Note: the PDK is modified. The flow below ran on IHP SG13G2 with a modified .lib file, in which the cells' delays, pin capacitances and power were randomly rescaled. The results are therefore not those of the original IHP SG13G2. The other PDK files (.lef, .gds, wire RC) are unchanged.

$ cat config.mk
export PLATFORM = ihp-sg13g2
export DESIGN_NAME = ologic_tx_sequencer_flat
export DESIGN_NICKNAME = d
export VERILOG_FILES = /design/src/rtl/ologic_tx_sequencer_if.sv /design/src/rtl/ologic_tx_sequencer.sv /design/src/flat_wrapper.sv
export SDC_FILE = /design/constraint.sdc
export NUM_CORES = 1
export LEC_CHECK = 0
export ABC_AREA = 1
export BUFFER_PORTS_ARGS = -buffer_cell sg13g2_buf_2
export CAP_MARGIN = 20
export CORE_AREA = 18 18 167 199
export CTS_CLUSTER_SIZE = 7
export DETAILED_ROUTE_END_ITERATION = 10
export DIE_AREA = 0 0 185 217
export LIB_FILES = /design/modified/sg13g2_stdcell_typ_1p20V_25C.lib
export PLACE_DENSITY = 0.87
export SETUP_SLACK_MARGIN = 0.3
export SYNTH_ARGS = -nofsm -noshare
export SYNTH_HDL_FRONTEND = slang
export SYNTH_SLANG_ARGS = --single-unit
$ cat constraint.sdc
create_clock -name gsclk_ol -period 1.8 [get_ports gsclk_ol]
set_input_delay 0.36 -clock gsclk_ol [delete_from_list [all_inputs] [get_ports gsclk_ol]]
set_output_delay 0.36 -clock gsclk_ol [all_outputs]
set_load 0.01 [all_outputs]
$ cat src/rtl/ologic_tx_sequencer_if.sv
// Write-stream and serializer-feed bundle for the OLOGIC TX sequencer.
// The master side produces PHY write words and observes the serializer feed;
// the slave side is the sequencer itself.
interface ologic_tx_sequencer_if #(
    parameter int DW = 16
) ();
    logic          s_valid;
    logic [DW-1:0] s_data;
    logic          s_last;
    logic          s_ready;
    logic [DW-1:0] ol_data;
    logic          ol_oe;

    modport master (
        output s_valid,
        output s_data,
        output s_last,
        input  s_ready,
        input  ol_data,
        input  ol_oe
    );

    modport slave (
        input  s_valid,
        input  s_data,
        input  s_last,
        output s_ready,
        output ol_data,
        output ol_oe
    );
endinterface

$ cat src/rtl/ologic_tx_sequencer.sv
// OLOGIC TX sequencer: waits for bitslip alignment plus a settle interval,
// buffers write words in a small FIFO and frames them into OE-qualified bursts
// with preamble/postamble. Any return to alignment aborts and flushes.
module ologic_tx_sequencer #(
    parameter int            DW         = 16,
    parameter int            DEPTH_LOG2 = 3,
    parameter int            START_LVL  = 4,
    parameter int            SETTLE_CYC = 8,
    parameter int            PRE_CYC    = 1,
    parameter int            POST_CYC   = 1,
    parameter logic [DW-1:0] IDLE_PAT   = {DW{1'b0}}
) (
    input  logic                  gsclk_ol,
    input  logic                  rst,
    input  logic                  i_align_ol_ready_n,
    ologic_tx_sequencer_if.slave  bus,
    output logic                  o_link_up,
    output logic                  o_underrun,
    output logic [DEPTH_LOG2:0]   o_fifo_level
);

    localparam int                  DEPTH    = 1 << DEPTH_LOG2;
    localparam int                  PTR_W    = DEPTH_LOG2;
    localparam int                  LVL_W    = DEPTH_LOG2 + 1;
    localparam logic [LVL_W-1:0]    FULL_LVL = LVL_W'(DEPTH);
    localparam logic [LVL_W-1:0]    START_L  = LVL_W'(START_LVL);
    localparam logic [LVL_W-1:0]    LVL_ONE  = LVL_W'(1);
    localparam logic [PTR_W-1:0]    PTR_ONE  = PTR_W'(1);
    localparam logic [7:0]          SETTLE_L = 8'(SETTLE_CYC);
    localparam logic [3:0]          PRE_L    = 4'(PRE_CYC - 1);
    localparam logic [3:0]          POST_L   = 4'(POST_CYC - 1);

    typedef enum logic [2:0] {
        ST_ALIGN,
        ST_SETTLE,
        ST_IDLE,
        ST_PRE,
        ST_BURST,
        ST_POST
    } state_t;

    state_t              r_state;
    state_t              w_state_next;
    logic [7:0]          r_settle_cnt;
    logic [7:0]          w_settle_next;
    logic [3:0]          r_phase_cnt;
    logic [3:0]          w_phase_next;

    logic [DW-1:0]       r_mem [DEPTH];
    logic                r_last_bits [DEPTH];
    logic [PTR_W-1:0]    r_wr_ptr;
    logic [PTR_W-1:0]    r_rd_ptr;
    logic [LVL_W-1:0]    r_level;
    logic [LVL_W-1:0]    r_last_cnt;

    logic [DW-1:0]       r_ol_data;
    logic                r_ol_oe;
    logic                r_cur_last;
    logic                r_underrun;

    logic                w_link_up;
    logic                w_full;
    logic                w_empty;
    logic                w_s_ready;
    logic                w_realign;
    logic                w_push;
    logic                w_pop;
    logic                w_pop_last;
    logic                w_start;
    logic                w_oe_next;
    logic                w_underrun_set;
    logic                w_flush;

    assign w_link_up  = (r_state == ST_IDLE) || (r_state == ST_PRE) ||
                        (r_state == ST_BURST) || (r_state == ST_POST);
    assign w_full     = (r_level == FULL_LVL);
    assign w_empty    = (r_level == '0);
    assign w_s_ready  = w_link_up && !w_full;
    // A re-alignment request wins over any traffic in the same cycle.
    assign w_realign  = i_align_ol_ready_n && (r_state != ST_ALIGN);
    assign w_push     = bus.s_valid && w_s_ready && !w_realign;
    assign w_pop_last = r_last_bits[r_rd_ptr];
    assign w_start    = (r_last_cnt != '0) || (r_level >= START_L);

    // Next-state, counters and output-enable decode for the framing FSM.
    always_comb begin
        w_state_next   = r_state;
        w_settle_next  = r_settle_cnt;
        w_phase_next   = r_phase_cnt;
        w_oe_next      = r_ol_oe;
        w_pop          = 1'b0;
        w_underrun_set = 1'b0;
        w_flush        = 1'b0;
        case (r_state)
            ST_ALIGN: begin
                w_oe_next = 1'b0;
                if (!i_align_ol_ready_n) begin
                    w_settle_next = SETTLE_L;
                    w_state_next  = (SETTLE_CYC == 0) ? ST_IDLE : ST_SETTLE;
                end
            end
            ST_SETTLE: begin
                w_settle_next = r_settle_cnt - 8'd1;
                if (r_settle_cnt <= 8'd1) begin
                    w_state_next = ST_IDLE;
                end
            end
            ST_IDLE: begin
                w_oe_next = 1'b0;
                if (w_start) begin
                    w_state_next = ST_PRE;
                    w_phase_next = PRE_L;
                    w_oe_next    = 1'b1;
                end
            end
            ST_PRE: begin
                w_oe_next = 1'b1;
                if (r_phase_cnt == 4'd0) begin
                    w_state_next = ST_BURST;
                    if (!w_empty) begin
                        w_pop = 1'b1;
                    end else begin
                        w_underrun_set = 1'b1;
                    end
                end else begin
                    w_phase_next = r_phase_cnt - 4'd1;
                end
            end
            ST_BURST: begin
                w_oe_next = 1'b1;
                if (r_cur_last) begin
                    // The word on the pins closed the burst.
                    if (POST_CYC == 0) begin
                        w_state_next = ST_IDLE;
                        w_oe_next    = 1'b0;
                    end else begin
                        w_state_next = ST_POST;
                        w_phase_next = POST_L;
                    end
                end else if (!w_empty) begin
                    w_pop = 1'b1;
                end else begin
                    // Starved mid-burst: keep driving the idle pattern.
                    w_underrun_set = 1'b1;
                end
            end
            ST_POST: begin
                w_oe_next = 1'b1;
                if (r_phase_cnt == 4'd0) begin
                    w_state_next = ST_IDLE;
                    w_oe_next    = 1'b0;
                end else begin
                    w_phase_next = r_phase_cnt - 4'd1;
                end
            end
            default: begin
                w_state_next = ST_ALIGN;
                w_oe_next    = 1'b0;
            end
        endcase
        if (w_realign) begin
            w_state_next   = ST_ALIGN;
            w_oe_next      = 1'b0;
            w_pop          = 1'b0;
            w_underrun_set = 1'b0;
            w_flush        = 1'b1;
        end
    end

    // FSM state, counters, registered serializer outputs and sticky underrun.
    always_ff @(posedge gsclk_ol or posedge rst) begin
        if (rst) begin
            r_state      <= ST_ALIGN;
            r_settle_cnt <= 8'd0;
            r_phase_cnt  <= 4'd0;
            r_ol_data    <= IDLE_PAT;
            r_ol_oe      <= 1'b0;
            r_cur_last   <= 1'b0;
            r_underrun   <= 1'b0;
        end else begin
            r_state      <= w_state_next;
            r_settle_cnt <= w_settle_next;
            r_phase_cnt  <= w_phase_next;
            r_ol_data    <= w_pop ? r_mem[r_rd_ptr] : IDLE_PAT;
            r_ol_oe      <= w_oe_next;
            r_cur_last   <= w_pop ? w_pop_last : 1'b0;
            if (w_underrun_set) begin
                r_underrun <= 1'b1;
            end
        end
    end

    // FIFO pointers, occupancy and count of buffered burst-terminating words.
    always_ff @(posedge gsclk_ol or posedge rst) begin
        if (rst) begin
            r_wr_ptr   <= '0;
            r_rd_ptr   <= '0;
            r_level    <= '0;
            r_last_cnt <= '0;
        end else if (w_flush) begin
            r_wr_ptr   <= '0;
            r_rd_ptr   <= '0;
            r_level    <= '0;
            r_last_cnt <= '0;
        end else begin
            if (w_push) begin
                r_wr_ptr <= r_wr_ptr + PTR_ONE;
            end
            if (w_pop) begin
                r_rd_ptr <= r_rd_ptr + PTR_ONE;
            end
            case ({w_push, w_pop})
                2'b10:   r_level <= r_level + LVL_ONE;
                2'b01:   r_level <= r_level - LVL_ONE;
                default: r_level <= r_level;
            endcase
            case ({w_push && bus.s_last, w_pop && w_pop_last})
                2'b10:   r_last_cnt <= r_last_cnt + LVL_ONE;
                2'b01:   r_last_cnt <= r_last_cnt - LVL_ONE;
                default: r_last_cnt <= r_last_cnt;
            endcase
        end
    end

    // Data storage; read side is registered through r_ol_data.
    always_ff @(posedge gsclk_ol) begin
        if (w_push) begin
            r_mem[r_wr_ptr] <= bus.s_data;
        end
    end

    // Per-entry last flags, kept in flops so a pop can update last_cnt at once.
    genvar gi;
    generate
        for (gi = 0; gi < DEPTH; gi++) begin : g_last_bits
            always_ff @(posedge gsclk_ol or posedge rst) begin
                if (rst) begin
                    r_last_bits[gi] <= 1'b0;
                end else if (w_push && (r_wr_ptr == PTR_W'(gi))) begin
                    r_last_bits[gi] <= bus.s_last;
                end
            end
        end
    endgenerate

    assign bus.s_ready   = w_s_ready;
    assign bus.ol_data   = r_ol_data;
    assign bus.ol_oe     = r_ol_oe;
    assign o_link_up     = w_link_up;
    assign o_underrun    = r_underrun;
    assign o_fifo_level  = r_level;

endmodule

$ cat src/flat_wrapper.sv
// flat-port wrapper written by rule: the top's interface ports become plain ports
module ologic_tx_sequencer_flat 
#(
    parameter int            DW         = 16,
    parameter int            DEPTH_LOG2 = 3,
    parameter int            START_LVL  = 4,
    parameter int            SETTLE_CYC = 8,
    parameter int            PRE_CYC    = 1,
    parameter int            POST_CYC   = 1,
    parameter logic [DW-1:0] IDLE_PAT   = {DW{1'b0}}
)
  (gsclk_ol, rst, i_align_ol_ready_n, o_link_up, o_underrun, o_fifo_level, bus_s_valid, bus_s_data, bus_s_last, bus_s_ready, bus_ol_data, bus_ol_oe);
  ologic_tx_sequencer_if #(.DW(DW)) bus_i ();
  input  logic gsclk_ol;
  input  logic rst;
  input  logic i_align_ol_ready_n;
  output logic o_link_up;
  output logic o_underrun;
  output logic [DEPTH_LOG2:0] o_fifo_level;
  input wire logic [$bits(bus_i.s_valid)-1:0] bus_s_valid;
  input wire logic [$bits(bus_i.s_data)-1:0] bus_s_data;
  input wire logic [$bits(bus_i.s_last)-1:0] bus_s_last;
  output wire logic [$bits(bus_i.s_ready)-1:0] bus_s_ready;
  output wire logic [$bits(bus_i.ol_data)-1:0] bus_ol_data;
  output wire logic [$bits(bus_i.ol_oe)-1:0] bus_ol_oe;
  assign bus_i.s_valid = bus_s_valid;
  assign bus_i.s_data = bus_s_data;
  assign bus_i.s_last = bus_s_last;
  assign bus_s_ready = bus_i.s_ready;
  assign bus_ol_data = bus_i.ol_data;
  assign bus_ol_oe = bus_i.ol_oe;
  ologic_tx_sequencer #(.DW(DW), .DEPTH_LOG2(DEPTH_LOG2), .START_LVL(START_LVL), .SETTLE_CYC(SETTLE_CYC), .PRE_CYC(PRE_CYC), .POST_CYC(POST_CYC), .IDLE_PAT(IDLE_PAT)) u_core (.gsclk_ol(gsclk_ol), .rst(rst), .i_align_ol_ready_n(i_align_ol_ready_n), .bus(bus_i), .o_link_up(o_link_up), .o_underrun(o_underrun), .o_fifo_level(o_fifo_level));
endmodule
$ cat ihp-sg13g2_excerpts/config.mk
# Excerpt of ihp-sg13g2/config.mk
# A value set with ?= is a default, which the design's own settings replace.
export DONT_USE_CELLS += \
sg13g2_lgcp_1 \
sg13g2_sighold \
sg13g2_slgcp_1 \
sg13g2_dfrbp_2
export IO_PLACER_V ?= Metal2
export IO_PLACER_H ?= Metal3
export MIN_ROUTING_LAYER    ?= Metal2
export MAX_ROUTING_LAYER    ?= Metal5
$ cat ihp-sg13g2_excerpts/tech.lef
# Excerpt of ihp-sg13g2/lef/sg13g2_tech.lef
LAYER Metal2
  TYPE ROUTING ;
  DIRECTION VERTICAL ;
  PITCH 0.48 ;
  WIDTH 0.20 ;
END Metal2
LAYER Metal3
  TYPE ROUTING ;
  DIRECTION HORIZONTAL ;
  PITCH 0.42 ;
  WIDTH 0.20 ;
END Metal3
LAYER Metal4
  TYPE ROUTING ;
  DIRECTION VERTICAL ;
  PITCH 0.48 ;
  WIDTH 0.20 ;
END Metal4
LAYER Metal5
  TYPE ROUTING ;
  DIRECTION HORIZONTAL ;
  PITCH 0.42 ;
  WIDTH 0.20 ;
END Metal5
# Excerpt of ihp-sg13g2/lef/sg13g2_stdcell.lef
SITE CoreSite
  CLASS CORE ;
  SIZE 0.48 BY 3.78 ;
END CoreSite
$ cat ihp-sg13g2_excerpts/setRC.tcl
# Excerpt of ihp-sg13g2/setRC.tcl
# Resistance in kohm and capacitance in pF, per um of wire. Final timing uses extracted values instead.
set_layer_rc -layer Metal2 -resistance 2.53519E-03 -capacitance 1.69121E-04
set_layer_rc -layer Metal3 -resistance 1.54329E-03 -capacitance 1.82832E-04
set_layer_rc -layer Metal4 -resistance 6.31424E-04 -capacitance 1.66454E-04
set_layer_rc -layer Metal5 -resistance 6.84051E-04 -capacitance 8.57431E-05
set_wire_rc -signal -resistance 2.07259E-03 -capacitance 1.73072E-04
set_wire_rc -clock -resistance 2.48603E-03 -capacitance 1.44812E-04
$ cat ihp-sg13g2_excerpts/modified/cells.lib
/* Modified .lib (not the original IHP SG13G2 values) */
/* Excerpt of the modified library that the flow read. Cells: for some kinds of gate, the type with
   the most total area after synthesis of run 1. It also covers part of the worst setup path after
   synthesis of run 1. Delay tables are given for some arcs of that path, cut to the rows and
   columns near its slews and loads. Where several tables fit an arc's edges, the slowest sets its
   delay; tables that set no delay on this path are left out. Further tables are examples, with
   their first few index points only. Other cells, attributes and tables are omitted. */
/* /design/modified/sg13g2_stdcell_typ_1p20V_25C.lib (modified) */
library (sg13g2_stdcell_typ_1p20V_25C) {
  delay_model : table_lookup;
  capacitive_load_unit (1,pf);
  leakage_power_unit : "1pW";
  time_unit : "1ns";
  voltage_unit : "1V";
  nom_voltage : 1.2;
  power_lut_template (POWER_7x7ds1) {
    variable_1 : input_transition_time;
    variable_2 : total_output_net_capacitance;
  }
  lu_table_template (TIMING_DELAY_7x7ds1) {
    variable_1 : input_net_transition;
    variable_2 : total_output_net_capacitance;
  }
  power_lut_template (passive_POWER_7x1ds1) {
    variable_1 : input_transition_time;
  }
  cell (sg13g2_a21oi_1) {
    area : 9.072;
    cell_leakage_power : 73.2653;
    pin (Y) {
      direction : "output";
      function : "!((A1*A2)+B1)";
      internal_power () {
        related_pin : "B1";
        rise_power (POWER_7x7ds1) {
          index_1 ("0.0186, 0.0966, 0.174");
          index_2 ("0.001, 0.0234, 0.039");
          values ( \
            "0.00187406, 0.00224798, 0.00221348", \
            "0.00182439, 0.00204001, 0.00208015", \
            "0.00195308, 0.00197604, 0.00202576" \
          );
        }
      }
    }
    pin (A1) {
      direction : "input";
      capacitance : 0.00337559;
    }
    pin (A2) {
      direction : "input";
      capacitance : 0.00341543;
    }
    pin (B1) {
      direction : "input";
      capacitance : 0.00322368;
    }
  }
  cell (sg13g2_a21oi_2) {
    area : 14.5152;
    pin (Y) {
      direction : "output";
      function : "!((A1*A2)+B1)";
      timing () {
        related_pin : "B1";
        timing_sense : negative_unate;
        timing_type : combinational;
        when : "(A1 * !A2)";
        cell_fall (TIMING_DELAY_7x7ds1) {
          index_1 ("0.0186, 0.0966, 0.174");
          index_2 ("0.001, 0.0468");
          values ( \
            "0.021243, 0.0783444", \
            "0.0418301, 0.127187", \
            "0.0527815, 0.163645" \
          );
        }
      }
    }
    pin (A1) {
      direction : "input";
      capacitance : 0.0065106;
    }
    pin (A2) {
      direction : "input";
      capacitance : 0.00680991;
    }
    pin (B1) {
      direction : "input";
      capacitance : 0.00631692;
    }
  }
  cell (sg13g2_and3_1) {
    area : 12.7008;
    cell_leakage_power : 65.9979;
    pin (X) {
      direction : "output";
      function : "(A*B*C)";
      timing () {
        related_pin : "A";
        timing_sense : positive_unate;
        timing_type : combinational;
        cell_rise (TIMING_DELAY_7x7ds1) {
          index_1 ("0.0186, 0.0966");
          index_2 ("0.001, 0.0234, 0.039");
          values ( \
            "0.0961934, 0.177094, 0.224134", \
            "0.130219, 0.211665, 0.259014" \
          );
        }
      }
    }
    pin (A) {
      direction : "input";
      capacitance : 0.00251036;
    }
    pin (B) {
      direction : "input";
      capacitance : 0.00248927;
    }
    pin (C) {
      direction : "input";
      capacitance : 0.00249726;
    }
  }
  cell (sg13g2_buf_4) {
    area : 14.5152;
    pin (X) {
      direction : "output";
      function : "A";
      timing () {
        related_pin : "A";
        timing_sense : positive_unate;
        timing_type : combinational;
        cell_fall (TIMING_DELAY_7x7ds1) {
          index_1 ("0.0186, 0.0966");
          index_2 ("0.001, 0.0936");
          values ( \
            "0.0437112, 0.0886522", \
            "0.0698916, 0.115539" \
          );
        }
      }
    }
    pin (A) {
      direction : "input";
      capacitance : 0.00359109;
    }
  }
  cell (sg13g2_buf_8) {
    area : 23.5872;
    cell_leakage_power : 568.006;
    pin (X) {
      direction : "output";
      function : "A";
    }
    pin (A) {
      direction : "input";
      capacitance : 0.00830881;
    }
  }
  cell (sg13g2_dfrbpq_1) {
    area : 48.9888;
    cell_leakage_power : 347.151;
    pin (Q) {
      direction : "output";
      function : "IQ";
      timing () {
        related_pin : "CLK";
        timing_sense : non_unate;
        timing_type : rising_edge;
        cell_rise (TIMING_DELAY_7x7ds1) {
          index_1 ("0.0186, 0.0966, 0.174");
          index_2 ("0.001, 0.0234");
          values ( \
            "0.112545, 0.15952", \
            "0.139596, 0.186985", \
            "0.158077, 0.20538" \
          );
        }
      }
    }
    pin (CLK) {
      direction : "input";
      capacitance : 0.00310204;
      internal_power () {
        rise_power (passive_POWER_7x1ds1) {
          index_1 ("0.0186, 0.0966, 0.174");
          values ( \
            "0.00806416, 0.00778216, 0.00780144" \
          );
        }
      }
    }
    pin (D) {
      direction : "input";
      capacitance : 0.00158997;
    }
    pin (RESET_B) {
      direction : "input";
      capacitance : 0.00569706;
    }
    ff (IQ,IQN) {
      clear : "RESET_B'";
      clocked_on : "CLK";
      next_state : "D";
    }
  }
  cell (sg13g2_inv_1) {
    area : 5.4432;
    cell_leakage_power : 31.5016;
    pin (Y) {
      direction : "output";
      function : "!(A)";
    }
    pin (A) {
      direction : "input";
      capacitance : 0.00266673;
    }
  }
  cell (sg13g2_inv_4) {
    area : 10.8864;
    pin (Y) {
      direction : "output";
      function : "!(A)";
      timing () {
        related_pin : "A";
        timing_sense : negative_unate;
        timing_type : combinational;
        cell_rise (TIMING_DELAY_7x7ds1) {
          index_1 ("0.0966, 0.174, 0.3294");
          index_2 ("0.001, 0.0936");
          values ( \
            "0.0273381, 0.111605", \
            "0.0334144, 0.141099", \
            "0.04044, 0.18673" \
          );
        }
      }
    }
    pin (A) {
      direction : "input";
      capacitance : 0.0104356;
    }
  }
  cell (sg13g2_mux2_1) {
    area : 18.144;
    cell_leakage_power : 194.608;
    pin (X) {
      direction : "output";
      function : "(!S*A0)+(S*A1)";
      timing () {
        related_pin : "A0";
        timing_sense : positive_unate;
        timing_type : combinational;
        cell_rise (TIMING_DELAY_7x7ds1) {
          index_1 ("0.0186, 0.0966, 0.174");
          index_2 ("0.001, 0.0234");
          values ( \
            "0.0847611, 0.160528", \
            "0.122863, 0.198986", \
            "0.14879, 0.225872" \
          );
        }
      }
    }
    pin (A0) {
      direction : "input";
      capacitance : 0.00266933;
    }
    pin (A1) {
      direction : "input";
      capacitance : 0.00276923;
    }
    pin (S) {
      direction : "input";
      capacitance : 0.0048483;
    }
  }
  cell (sg13g2_nand2_1) {
    area : 7.2576;
    cell_leakage_power : 31.6858;
    pin (Y) {
      direction : "output";
      function : "!(A*B)";
      timing () {
        related_pin : "A";
        timing_sense : negative_unate;
        timing_type : combinational;
        cell_rise (TIMING_DELAY_7x7ds1) {
          index_1 ("0.0186, 0.0966");
          index_2 ("0.001, 0.0234");
          values ( \
            "0.0254442, 0.0972835", \
            "0.0489503, 0.145055" \
          );
        }
        cell_fall (TIMING_DELAY_7x7ds1) {
          index_1 ("0.0186, 0.0966, 0.174");
          index_2 ("0.001, 0.0234, 0.039");
          values ( \
            "0.0337672, 0.139039, 0.210429", \
            "0.0592829, 0.185471, 0.257798", \
            "0.0736654, 0.225342, 0.302613" \
          );
        }
      }
    }
    pin (A) {
      direction : "input";
      capacitance : 0.0032611;
    }
    pin (B) {
      direction : "input";
      capacitance : 0.00336528;
    }
  }
  cell (sg13g2_nor2_1) {
    area : 7.2576;
    cell_leakage_power : 36.4863;
    pin (Y) {
      direction : "output";
      function : "!(A+B)";
      internal_power () {
        related_pin : "B";
        rise_power (POWER_7x7ds1) {
          index_1 ("0.0186, 0.0966");
          index_2 ("0.001, 0.0234");
          values ( \
            "0.00178203, 0.00211535", \
            "0.00171549, 0.00191327" \
          );
        }
      }
    }
    pin (A) {
      direction : "input";
      capacitance : 0.00380085;
    }
    pin (B) {
      direction : "input";
      capacitance : 0.00364882;
    }
  }
  cell (sg13g2_nor3_2) {
    area : 16.3296;
    pin (Y) {
      direction : "output";
      function : "!(A+B+C)";
      timing () {
        related_pin : "C";
        timing_sense : negative_unate;
        timing_type : combinational;
        cell_rise (TIMING_DELAY_7x7ds1) {
          index_1 ("0.0186, 0.0966");
          index_2 ("0.001, 0.0468");
          values ( \
            "0.043057, 0.235779", \
            "0.0646605, 0.26304" \
          );
        }
      }
    }
    pin (A) {
      direction : "input";
      capacitance : 0.00719961;
    }
    pin (B) {
      direction : "input";
      capacitance : 0.00718975;
    }
    pin (C) {
      direction : "input";
      capacitance : 0.00696481;
    }
  }
  cell (sg13g2_o21ai_1) {
    area : 9.072;
    cell_leakage_power : 102.578;
    pin (Y) {
      direction : "output";
      function : "!((A1+A2)*B1)";
      timing () {
        related_pin : "A2";
        timing_sense : negative_unate;
        timing_type : combinational;
        cell_rise (TIMING_DELAY_7x7ds1) {
          index_1 ("0.0186, 0.0966");
          index_2 ("0.001, 0.0234");
          values ( \
            "0.0538051, 0.199055", \
            "0.0808656, 0.231833" \
          );
        }
      }
    }
    pin (A1) {
      direction : "input";
      capacitance : 0.00306811;
    }
    pin (A2) {
      direction : "input";
      capacitance : 0.00303995;
    }
    pin (B1) {
      direction : "input";
      capacitance : 0.00292076;
    }
  }
  cell (sg13g2_tiehi) {
    area : 7.2576;
    cell_leakage_power : 29.6137;
    pin (L_HI) {
      direction : "output";
      function : "1";
    }
  }
  cell (sg13g2_xnor2_1) {
    area : 14.5152;
    cell_leakage_power : 157.761;
    pin (Y) {
      direction : "output";
      function : "!(A^B)";
      timing () {
        related_pin : "A";
        timing_sense : non_unate;
        timing_type : combinational;
        cell_rise (TIMING_DELAY_7x7ds1) {
          index_1 ("0.0186, 0.0966");
          index_2 ("0.001, 0.0234, 0.039");
          values ( \
            "0.0473246, 0.162181, 0.240422", \
            "0.0712859, 0.190167, 0.268725" \
          );
        }
      }
    }
    pin (A) {
      direction : "input";
      capacitance : 0.00528448;
    }
    pin (B) {
      direction : "input";
      capacitance : 0.00478301;
    }
  }
}
Results with the modified .lib:
== Use of the excerpt's cells after synthesis of run 1 ==
{| class="wikitable"
|+ Cells by type
! cell type !! count !! area of all instances (um^2)
|-
| dfrbpq_1 || 184 || 9013.9
|-
| a21oi_1 || 147 || 1333.6
|-
| nor2_1 || 138 || 1001.5
|-
| o21ai_1 || 100 || 907.2
|-
| nand2_1 || 69 || 500.8
|-
| inv_1 || 88 || 479.0
|-
| buf_8 || 12 || 283.0
|-
| buf_4 || 11 || 159.7
|-
| a21oi_2 || 4 || 58.1
|-
| xnor2_1 || 4 || 58.1
|-
| nor3_2 || 3 || 49.0
|-
| mux2_1 || 2 || 36.3
|-
| and3_1 || 2 || 25.4
|-
| inv_4 || 1 || 10.9
|-
| tiehi || 1 || 7.3
|-
| other types (18) || 171 || 1727.0
|-
| total || 937 || 15650.7
|}

== Worst setup path after synthesis of run 1, arc by arc ==
OpenSTA, ideal clock, no wires.

* Kind: input to register
* Arrival at the input port: 0.3600 ns

{| class="wikitable"
|+ Arc by arc
! cell type !! timing arc !! transitions !! input transition (ns) !! load (pF) !! cell delay (ns)
|-
| inv_1 || A to Y || fall to rise || 0.0000 || 0.0170 || 0.0510
|-
| a21oi_2 || B1 to Y || rise to fall || 0.0642 || 0.0421 || 0.0994
|-
| inv_4 || A to Y || fall to rise || 0.1553 || 0.0323 || 0.0664
|-
| nand3_1 || C to Y || rise to fall || 0.0547 || 0.0034 || 0.0942
|-
| buf_4 || A to X || fall to fall || 0.0848 || 0.0370 || 0.0836
|-
| nor3_2 || C to Y || fall to rise || 0.0310 || 0.0156 || 0.1083
|-
| nor2b_1 || A to Y || rise to fall || 0.1265 || 0.0064 || 0.0635
|-
| o21ai_1 || A2 to Y || fall to rise || 0.0438 || 0.0081 || 0.1092
|-
| nand2_1 || A to Y || rise to fall || 0.1086 || 0.0032 || 0.0744
|-
| nand2_1 || A to Y || fall to rise || 0.0531 || 0.0065 || 0.0562
|-
| nand2_1 || A to Y || rise to fall || 0.0485 || 0.0028 || 0.0526
|-
| nor2b_1 || B_N to Y || fall to fall || 0.0384 || 0.0016 || 0.0640
|}

* Arrival: 1.2829 ns
* Data required time: 1.7147 ns
* Setup slack: 0.4318 ns

Results with the modified .lib:
==> out/summary.json, run 1 <==
{
  "run_status": "finished, violations left",
  "violations": "fanout limit",
  "area_growth_pct": 21.27,
  "cts_max_level": 5,
  "syn_inst": 937,
  "synthesized_cell_area_mm2": 0.01565,
  "clock_latency_ns": 0.25,
  "rr_endpoint": "u_core.o_fifo_level[3]",
  "antenna_violating_nets_post_route": 0,
  "worst_path_largest_cell_delay_ns": 0.15,
  "setup_viol_count_final": 0,
  "drt_wl_total_um": 30470,
  "gp_routability_congestion": 0.4686,
  "cts_tree": "built",
  "grt_max_degree": 17,
  "worst_path_max_delay_cell": "sg13g2_dfrbpq_2",
  "route.layer.metal2.wl_um": 16740,
  "irDropWorstVdd_mv": 8.857,
  "n_antenna_cell": 0,
  "cap_viol_max_count": 0,
  "sink_count": 184,
  "die_width_um": 185,
  "fin_nets": 1250,
  "synth.ff_latch_count": 184,
  "post-route-period-util_pct": 80.37,
  "buffer_ports.inserted": 44,
  "worst_hold_startpoint": "u_core.r_settle_cnt[2]",
  "worstPathRequired_ns": 1.96,
  "io_pins": 45,
  "crit_path_max_fanout": 5,
  "core-area_mm2": 0.02635,
  "totalNegativeSetupSlack_ns": 0,
  "final_max_slew_viol_count": 0,
  "syn-mean-instance-area_um2": 16.70,
  "cts_root_buffer": "sg13g2_buf_8",
  "power-per-cell-area_mw_per_mm2": 573.0,
  "hold_vio_cnt_final": 0,
  "worst_setup_path_start_kind": "register",
  "detail_route.drc_violations": 0,
  "dr_total_vias": 7471,
  "numCtsBuffers": 49,
  "dieArea_mm2": 0.04015,
  "first_global_vias": 7284,
  "total_area_of_multi_input_combinational_cells_mm2": 0.005518,
  "synth_seq_area_share_pct": 57.59,
  "synth_cell_type_count": 33,
  "ctsHoldBuffers": 0,
  "drv_fanout": 1,
  "timing.max_slew.rel_slack_pct": 89.64,
  "critical_path_buf_inv_count": 3,
  "grt_setup_unrepaired": "no",
  "achievable-frequency_mhz": 691.3,
  "detail_route.wl_per_cell_um": 24.67,
  "groute.usage.overall_pct": 10.22,
  "hold_class": "register to register",
  "standby_leakage_power_nw": 346.5,
  "preCtsSetupSlack_ns": 0.2221,
  "path_common_cell": "sg13g2_o21ai_1",
  "rr_startpoint": "u_core.r_state[1]",
  "setup_clock_skew_after_layout_ns": 0.009771,
  "timing.setup.critical_path_class": "register to register",
  "metal4RoutedLength_um": 1932,
  "synth-warning-count": 1,
  "initial_core_util_pct": 59.40,
  "clock_edge_transition_at_the_registers_on_the_reported_setup_and_hold_paths_ns": 0.02,
  "worst_reg2reg_path_length_in_cells": 15,
  "hpwlAfterDp_um": 21500,
  "viasPerCell": 6.049,
  "timing.final.ws_setup_ns": 0.3534,
  "globalRouteOverflowTotal": 0,
  "hold-path-endpoint": "u_core.r_settle_cnt[2]",
  "detail_route.first_pass.iterations": 4,
  "area.sequential_mm2": 0.009023,
  "report.power.total_mw": 10.87,
  "drive_above_1_share_pct": 13.36,
  "worstSetupEndpointType": "register",
  "placement_rows": 47,
  "cts_buffer_depth": 3,
  "reg2reg_setup_slack_ns": 0.35,
  "fin_crit_ns": 1.447,
  "drt-initial-drc-count": 467,
  "worst_hold_path.num_cells": 1,
  "die_h_um": 217,
  "worstPathArrival_ns": 1.60,
  "global_route_wire_length_before_repair_um": 47890,
  "critical_path.cell_chain": "inv_4 > nand2_2 > buf_2 > nor2_2 > nand2_1 > o21ai_1 > buf_1 > nand2_2 > nor2_2 > xnor2_1 > nor2_1 > nor2b_2 > o21ai_1 > o21ai_1 > a21oi_1",
  "initial_antenna_violation_count": 0,
  "tapCellCount": 0,
  "crit_family": "simple AND/OR/NAND/NOR gates",
  "num-fill-cells": 1127,
  "max_slew.worst_pin.slew_ns": 0.2598,
  "metal3RoutedLength_um": 11800
}
==> cell type report <==
| cell class | count | share of cell area, % |
|---|---|---|
| inverter | 91 | 2.696 |
| sequential | 184 | 47.54 |
| timing repair buffer | 163 | 7.265 |
| clock buffer | 57 | 8.536 |
| tie | 128 | 4.894 |
| multi-input combinational | 612 | 29.07 |
==> synth_stat cells (all sizes together) <==
library cell	number	share of area (%)
nor4	12	0.83
nand3	16	0.93
xnor2	4	0.37
o21ai	100	5.8
nor3	20	1.3
a21oi	151	8.9
a221oi	18	1.7
tiehi	1	0.046
xor2	1	0.093
a21o	8	0.65
nor2b	37	2.2
nand4	2	0.14
inv	91	3.2
and3	2	0.16
dfrbpq	184	58
mux2	2	0.23
nor2	150	7.2
nand3b	2	0.16
buf	49	4.1
a22oi	7	0.49
nand2b	6	0.38
nand2	74	3.5
==> per-layer routing <==
layer   up-vias  part of all wire [%]  global-route usage (%)
Metal5        -                0.0033                       0
Metal4        2                   6.3                  0.3592
Metal3      319                    39                   14.34
Metal2     3407                    55                   27.53
Metal1     3743                     -                       -
==> flip-flops by register name, summed over array words and instances, names as in the netlist <==
name                 flops
u_core.r_state           3
u_core.r_mem           128
u_core.r_wr_ptr          3
u_core.r_cur_last        1
u_core.r_last_cnt        4
u_core.o_underrun        1
u_core.o_fifo_level      4
u_core.bus.ol_data      16
u_core.bus.ol_oe         1
u_core.r_phase_cnt       4
u_core.r_last_bits       8
u_core.r_rd_ptr          3
u_core.r_settle_cnt      8
==> layout by cell type, fill, tap and decap left out, drive strengths merged <==
cell type | netlist | final
nand2b | 6 | 6
nor4 | 12 | 12
o21ai | 100 | 100
a21o | 8 | 8
nand4 | 2 | 2
nand3b | 2 | 2
nand3 | 16 | 16
a221oi | 18 | 18
tiehi | 1 | 128
nor2 | 150 | 150
nor3 | 20 | 20
nand2 | 74 | 74
mux2 | 2 | 2
xnor2 | 4 | 4
buf | 49 | 220
and3 | 2 | 2
inv | 91 | 91
xor2 | 1 | 1
a22oi | 7 | 7
dfrbpq | 184 | 184
a21oi | 151 | 151
nor2b | 37 | 37
==> how the worst max path moves through the flow <==
| stage | startpoint | to | depth (start not counted) |
|---|---|---|---|
| 6_report | u_core.r_state[1] | u_core.o_fifo_level[3] | 15 |
| 5_1_grt | u_core.r_state[1] | u_core.r_last_cnt[3] | 15 |
| 4_1_cts | u_core.r_rd_ptr[1] | u_core.r_last_cnt[3] | 12 |
| 3_5_place_dp | i_align_ol_ready_n | u_core.r_last_cnt[3] | 12 |
| 3_3_place_gp | i_align_ol_ready_n | u_core.r_last_cnt[3] | 12 |
| 2_1_floorplan | rst | u_core.bus.ol_data[0] | 1 |
==> cell families (layout without fill, tap and decap cells) <==
| kind of cell | Yosys count | in the layout | share of synthesized area (%) |
|---|---|---|---|
| AOI/OAI and AO/OA | 284 | 284 | 17.49 |
| DFF | 184 | 184 | 57.59 |
| other | 1 | 128 | 0.04637 |
| and+or+nand+nor | 321 | 321 | 16.86 |
| muxes | 2 | 2 | 0.2319 |
| xor gates and xnor gates | 5 | 5 | 0.4637 |
| buffers and inverters | 140 | 311 | 7.315 |
==> power by group <==
group	internal (mW)	switching, mW
clock	1.59	1.34
combinational	0.787	1.59
sequential	5.15	0.420
==> through the flow <==
step                      utilization, %  hold WS [ns]  area, um2  std cells
final                              72.03        0.2295      18980       1235
after global routing               72.03        0.2281      18980       1235
after CTS                          71.08        0.2251      18730       1214
after detailed placement           64.58        0.2172      17020       1148
after global placement             64.58        0.2137      17020       1148
after floorplan                        -        0.2027      16570       1064
==> what timing repair did <==
action,4_1_cts,5_1_grt
pin swaps,4,19
setup endpoints to repair,37,141
resized for setup,1,20
gates cloned,0,0
setup buffers,9,21
Power figures use the tool's default switching activity.
==> run 2: changes to the inputs <==
- CORE_AREA: 18 18 167 199 -> 18 18 175 209
- DIE_AREA: 0 0 185 217 -> 0 0 193 227
- PLACE_DENSITY: 0.87 -> 0.83
- clock period: 1.8 -> 1.2 ns (I/O delays scaled with it)
Results with the modified .lib:
==> out/summary.json, run 2 (synthesis gave the netlist of run 1 again) <==
{
  "numCtsBuffers": 49,
  "drt-initial-drc-count": 1121,
  "post_dp_cell_area_mm2": 0.01806,
  "global_route.usage.metal3_pct": 19.66,
  "sink_count": 184,
  "area_growth_pct": 56.07,
  "global_route.usage.metal4_pct": 4.887,
  "hold_vio_cnt_final": 0,
  "timing.setup.critical_path_class": "register to register",
  "n_antenna_cell": 0,
  "violations": "fanout limit, setup timing",
  "first_element_of_the_critical_path": "u_core.r_rd_ptr[0]",
  "drv_fanout": 1,
  "clock_edge_transition_at_the_registers_on_the_reported_setup_and_hold_paths_ns": 0.02,
  "grt_max_degree": 17,
  "report.power.total_mw": 19.81,
  "timing.max_slew.rel_slack_pct": 85.68,
  "fin_crit_ns": 1.626,
  "die_width_um": 193,
  "crit_path_max_fanout": 6,
  "achievable-frequency_mhz": 615.0,
  "global_route_wire_length_before_repair_um": 75270,
  "flip_flop_count_of_the_largest_register_after_layout": 128,
  "gp_routability_congestion": 0.4503,
  "setup_viol_count_final": 170,
  "initial_core_util_pct": 52.92,
  "cts_max_level": 5,
  "hold_class": "primary input to register",
  "whs_ns": 0.1426,
  "detail_route.drc_violations": 0,
  "rr_startpoint": "u_core.r_rd_ptr[0]",
  "run_status": "finished, violations left",
  "detail_route.first_pass.iterations": 6,
  "antenna_violating_nets_post_route": 0,
  "post-place-cells": 1208,
  "most-common-layout-cells": "sg13g2_dfrbpq_1, sg13g2_buf_1, sg13g2_tiehi",
  "cts_tree": "built",
  "first_global_vias": 9446,
  "ctsHoldBuffers": 0,
  "drt_wl_total_um": 59910,
  "power-per-cell-area_mw_per_mm2": 811.0,
  "dieArea_mm2": 0.04381,
  "design_area_mm2": 0.02443,
  "globalRouteOverflowTotal": 0,
  "standby_leakage_power_nw": 409.4,
  "num-fill-cells": 797,
  "worstSetupEndpointType": "register",
  "clock_latency_ns": 0.26,
  "final_max_slew_viol_count": 0,
  "max_slew.worst_pin.slew_ns": 0.3591,
  "setup_clock_skew_after_layout_ns": 0.01643,
  "register_ranked_first_by_flip_flop_count": "u_core.r_mem",
  "groute.usage.overall_pct": 15.53,
  "viasPerCell": 7.356,
  "cts_buffer_depth": 3,
  "io_pins": 45,
  "fin_nets": 1426,
  "initial_antenna_violation_count": 0,
  "grt_setup_unrepaired": "yes",
  "worst_setup_path_start_kind": "register",
  "totalNegativeSetupSlack_ns": -26.50,
  "post_layout_nonfiller_instances": 1411,
  "core-area_mm2": 0.02957,
  "buffer_ports.inserted": 44,
  "preCtsSetupSlack_ns": -0.2142,
  "worstPathArrival_ns": 1.79,
  "worstPathRequired_ns": 1.36,
  "hpwlAfterDp_um": 23320,
  "dr_total_vias": 10379,
  "tapCellCount": 0,
  "finalCoreUtilization_pct": 82.60,
  "cap_viol_max_count": 0,
  "drive_above_1_share_pct": 42.45,
  "placement_rows": 50,
  "detail_route.wl_per_cell_um": 42.46,
  "grt_util_metal2_pct": 40.20,
  "post-route-period-util_pct": 135.5,
  "die_h_um": 227,
  "irDropWorstVdd_mv": 10.84,
  "layout.cells.most_common": "sg13g2_dfrbpq_1",
  "timing.final.ws_setup_ns": -0.4260,
  "grt_most_used_layer": "Metal2",
  "worst_hold_startpoint": "bus_s_data[9]",
  "cts_root_buffer": "sg13g2_buf_8"
}
run 2: critical path: stages, from the launching register on:
cell             delay [ns]
sg13g2_dfrbpq_2        0.17
sg13g2_buf_2           0.09
sg13g2_inv_1           0.06
sg13g2_o21ai_1         0.14
sg13g2_nand3_1         0.21
sg13g2_nand2_2         0.13
sg13g2_nor2_2          0.08
sg13g2_o21ai_1         0.22
sg13g2_nor2_2          0.12
sg13g2_nor3_2          0.10
sg13g2_nand2_2         0.08
sg13g2_nand2_1         0.05
sg13g2_nor2b_1         0.09
run 2: area by class of cell:
type                       count  area (um2)  share of cell area, %
inverter                      91       555.2                  2.273
multi-input combinational    612        6862                  28.09
sequential                   184        9027                  36.95
timing repair buffer         339        5434                  22.25
clock buffer                  57        1620                  6.633
tie                          128       929.0                  3.803
run 2: what timing repair did:
| action | CTS | global route |
|---|---|---|
| gates resized for setup | 412 | 76 |
| setup buffers | 112 | 34 |
| endpoints found under the hold margin | 0 | 0 |
| endpoints found under the setup margin | 177 | 182 |
| pin swaps | 47 | 25 |
run 2: worst paths after layout:
check | endpoint | slack (ns) | cells past startpoint
worst max-delay path | u_core.r_last_cnt[3] | -0.43 | 12
min in group asynchronous | u_core.r_last_bits[2] | 0.22 | 2
worst min-delay path | u_core.r_mem[5][9] | 0.14 | 3
worst min register to register | u_core.bus.ol_oe | 0.24 | 2
worst max register to register | u_core.r_last_cnt[3] | -0.43 | 12
max in group asynchronous | u_core.bus.ol_data[0] | 0.60 | 4
run 2: layer usage:
layer   routed length (um)  vias to the layer above  part of all wire [%]
Metal1                   -                     4106                     -
Metal4               12360                       39                    21
Metal3               20920                     1346                    35
Metal5                 247                        -                  0.41
Metal2               26380                     4888                    44
run 2: where the power goes:
| part | total [mW] | switching [mW] | internal (mW) |
|---|---|---|---|
| clock | 4.71 | 2.32 | 2.39 |
| sequential | 8.70 | 0.972 | 7.72 |
| combinational | 6.40 | 4.19 | 2.21 |
| total | 19.8 | 7.49 | 12.3 |
==> run 3: changes to the inputs <==
- BUFFER_PORTS_ARGS: -buffer_cell sg13g2_buf_2 -> default
- CORE_AREA: 18 18 175 209 -> 18 18 172 206
- DIE_AREA: 0 0 193 227 -> 0 0 190 224
- DONT_BUFFER_PORTS: default -> 1
- SKIP_CTS_REPAIR_TIMING: default -> 1
Results with the modified .lib:
==> out/summary.json, run 3 (synthesis gave the netlist of run 1 again) <==
{
  "run_status": "finished, violations left",
  "violations": "fanout limit, setup timing",
  "timing.max_slew.rel_slack_pct": 88.78,
  "sink_count": 184,
  "viasPerCell": 7.202,
  "detail_route.first_pass.iterations": 4,
  "area_growth_pct": 47.65,
  "route.layer.metal2.wl_um": 23770,
  "detail_route.drc_violations": 0,
  "initial_core_util_pct": 55.01,
  "flip_flop_count_of_the_largest_register_after_layout": 128,
  "totalNegativeSetupSlack_ns": -28.26,
  "setup_viol_count_final": 146,
  "final_max_slew_viol_count": 0,
  "design_area_mm2": 0.02311,
  "groute.usage.overall_pct": 9.847,
  "tapCellCount": 0,
  "worstPathRequired_ns": 1.35,
  "worstPathArrival_ns": 1.70,
  "drv_fanout": 1,
  "placement_rows": 49,
  "fin_crit_ns": 1.546,
  "post_dp_cell_area_mm2": 0.01767,
  "io_pins": 45,
  "cts_max_level": 5,
  "setup_clock_skew_after_layout_ns": 0.007902,
  "gp_routability_congestion": 0.4481,
  "detail_route.wl_per_cell_um": 37.53,
  "hold_vio_cnt_final": 0,
  "cts_root_buffer": "sg13g2_buf_8",
  "grt_setup_unrepaired": "yes",
  "initial_antenna_violation_count": 0,
  "crit_path_max_fanout": 4,
  "timing.final.ws_setup_ns": -0.3460,
  "hpwlAfterDp_um": 22420,
  "core-area_mm2": 0.02845,
  "global_route_wire_length_before_repair_um": 49150,
  "first_global_vias": 7251,
  "cap_viol_max_count": 0,
  "maxUsedRoutingLayer": "Metal5",
  "drive_above_1_share_pct": 38.13,
  "achievable-frequency_mhz": 646.8,
  "power-per-cell-area_mw_per_mm2": 807.0,
  "worst_setup_path_start_kind": "register",
  "fin_nets": 1329,
  "hold_class": "primary input to register",
  "post-place-cells": 1172,
  "n_antenna_cell": 0,
  "standby_leakage_power_nw": 403.2,
  "post-route-period-util_pct": 128.8,
  "die_h_um": 224,
  "die_width_um": 190,
  "whs_ns": 0.07920,
  "cts_buffer_depth": 3,
  "register_ranked_first_by_flip_flop_count": "u_core.r_mem",
  "metal3RoutedLength_um": 18180,
  "cts_tree": "built",
  "globalRouteOverflowTotal": 0,
  "timing.setup.critical_path_class": "register to register",
  "drt-initial-drc-count": 1058,
  "drt_wl_total_um": 49320,
  "clock_latency_ns": 0.25,
  "report.power.total_mw": 18.65,
  "buffer_ports.inserted": 0,
  "grt_max_degree": 17,
  "most-common-layout-cells": "sg13g2_dfrbpq_1, sg13g2_tiehi, sg13g2_nor2_2",
  "finalCoreUtilization_pct": 81.22,
  "metal4RoutedLength_um": 7296,
  "dr_total_vias": 9464,
  "dieArea_mm2": 0.04256,
  "layout.cells.most_common": "sg13g2_dfrbpq_1",
  "worstSetupEndpointType": "register",
  "antenna_violating_nets_post_route": 0,
  "irDropWorstVdd_mv": 9.248,
  "preCtsSetupSlack_ns": -0.1081,
  "numCtsBuffers": 49,
  "clock_edge_transition_at_the_registers_on_the_reported_setup_and_hold_paths_ns": 0.02,
  "post_layout_nonfiller_instances": 1314,
  "max_slew.worst_pin.slew_ns": 0.2813
}
-- run 3: cell count changes in the layout (fill, tap and decap cells not counted), moves of 9 or more --
cell	before	now
sg13g2_buf_1	140	97
sg13g2_buf_16	61	52
sg13g2_buf_2	84	35
sg13g2_nor2b_1	22	35
sg13g2_nor2b_2	15	2
sg13g2_nor4_1	1	12
sg13g2_nor4_2	11	0
-- run 3: path summary, 6_finish.rpt --
path / start / endpoint / slack [ns] / cells after the start
min in group asynchronous: rst / u_core.r_wr_ptr[2] / 0.16 / 1
setup / recovery: u_core.r_rd_ptr[1] / u_core.r_last_cnt[3] / -0.35 / 14
hold reg to reg: u_core.r_settle_cnt[2] / u_core.r_settle_cnt[2] / 0.23 / 1
hold / removal: bus_s_data[0] / u_core.r_mem[5][0] / 0.08 / 2
setup reg to reg: u_core.r_rd_ptr[1] / u_core.r_last_cnt[3] / -0.35 / 14
max in group asynchronous: rst / u_core.bus.ol_data[11] / 0.69 / 3
-- run 3: area by class of cell --
cell class / instances / area, um2
timing repair buffer: 242 / 4355
tie: 128 / 929.0
inverter: 91 / 533.4
sequential: 184 / 9023
clock buffer: 57 / 1620
fill: 738 / 5342
multi-input combinational: 612 / 6648
-- run 3: metal layers --
metal	track usage [%]	vias up
Metal4	0.4655	15
Metal2	26.62	4577
Metal1	-	3922
Metal5	0	-
Metal3	13.78	950
-- run 3: worst max-delay path, cell delays in order, from the launching register on --
cell and delay [ns]:
sg13g2_dfrbpq_1 0.15, sg13g2_inv_1 0.06, sg13g2_nor2_1 0.13, sg13g2_a21oi_1 0.13
sg13g2_nand3_1 0.12, sg13g2_nand2_1 0.15, sg13g2_buf_2 0.10, sg13g2_nor3_2 0.13
sg13g2_buf_2 0.08, sg13g2_nand2_2 0.05, sg13g2_o21ai_1 0.06, sg13g2_nand2_1 0.11
sg13g2_nand2_2 0.05, sg13g2_o21ai_1 0.07, sg13g2_nor2b_1 0.07
-- run 3: power breakdown --
group / total [mW] / switching (mW) / internal (mW)
registers: 8.62 / 0.892 / 7.72
clock network: 4.57 / 2.19 / 2.39
logic: 5.46 / 3.64 / 1.82
total: 18.6 / 6.72 / 11.9
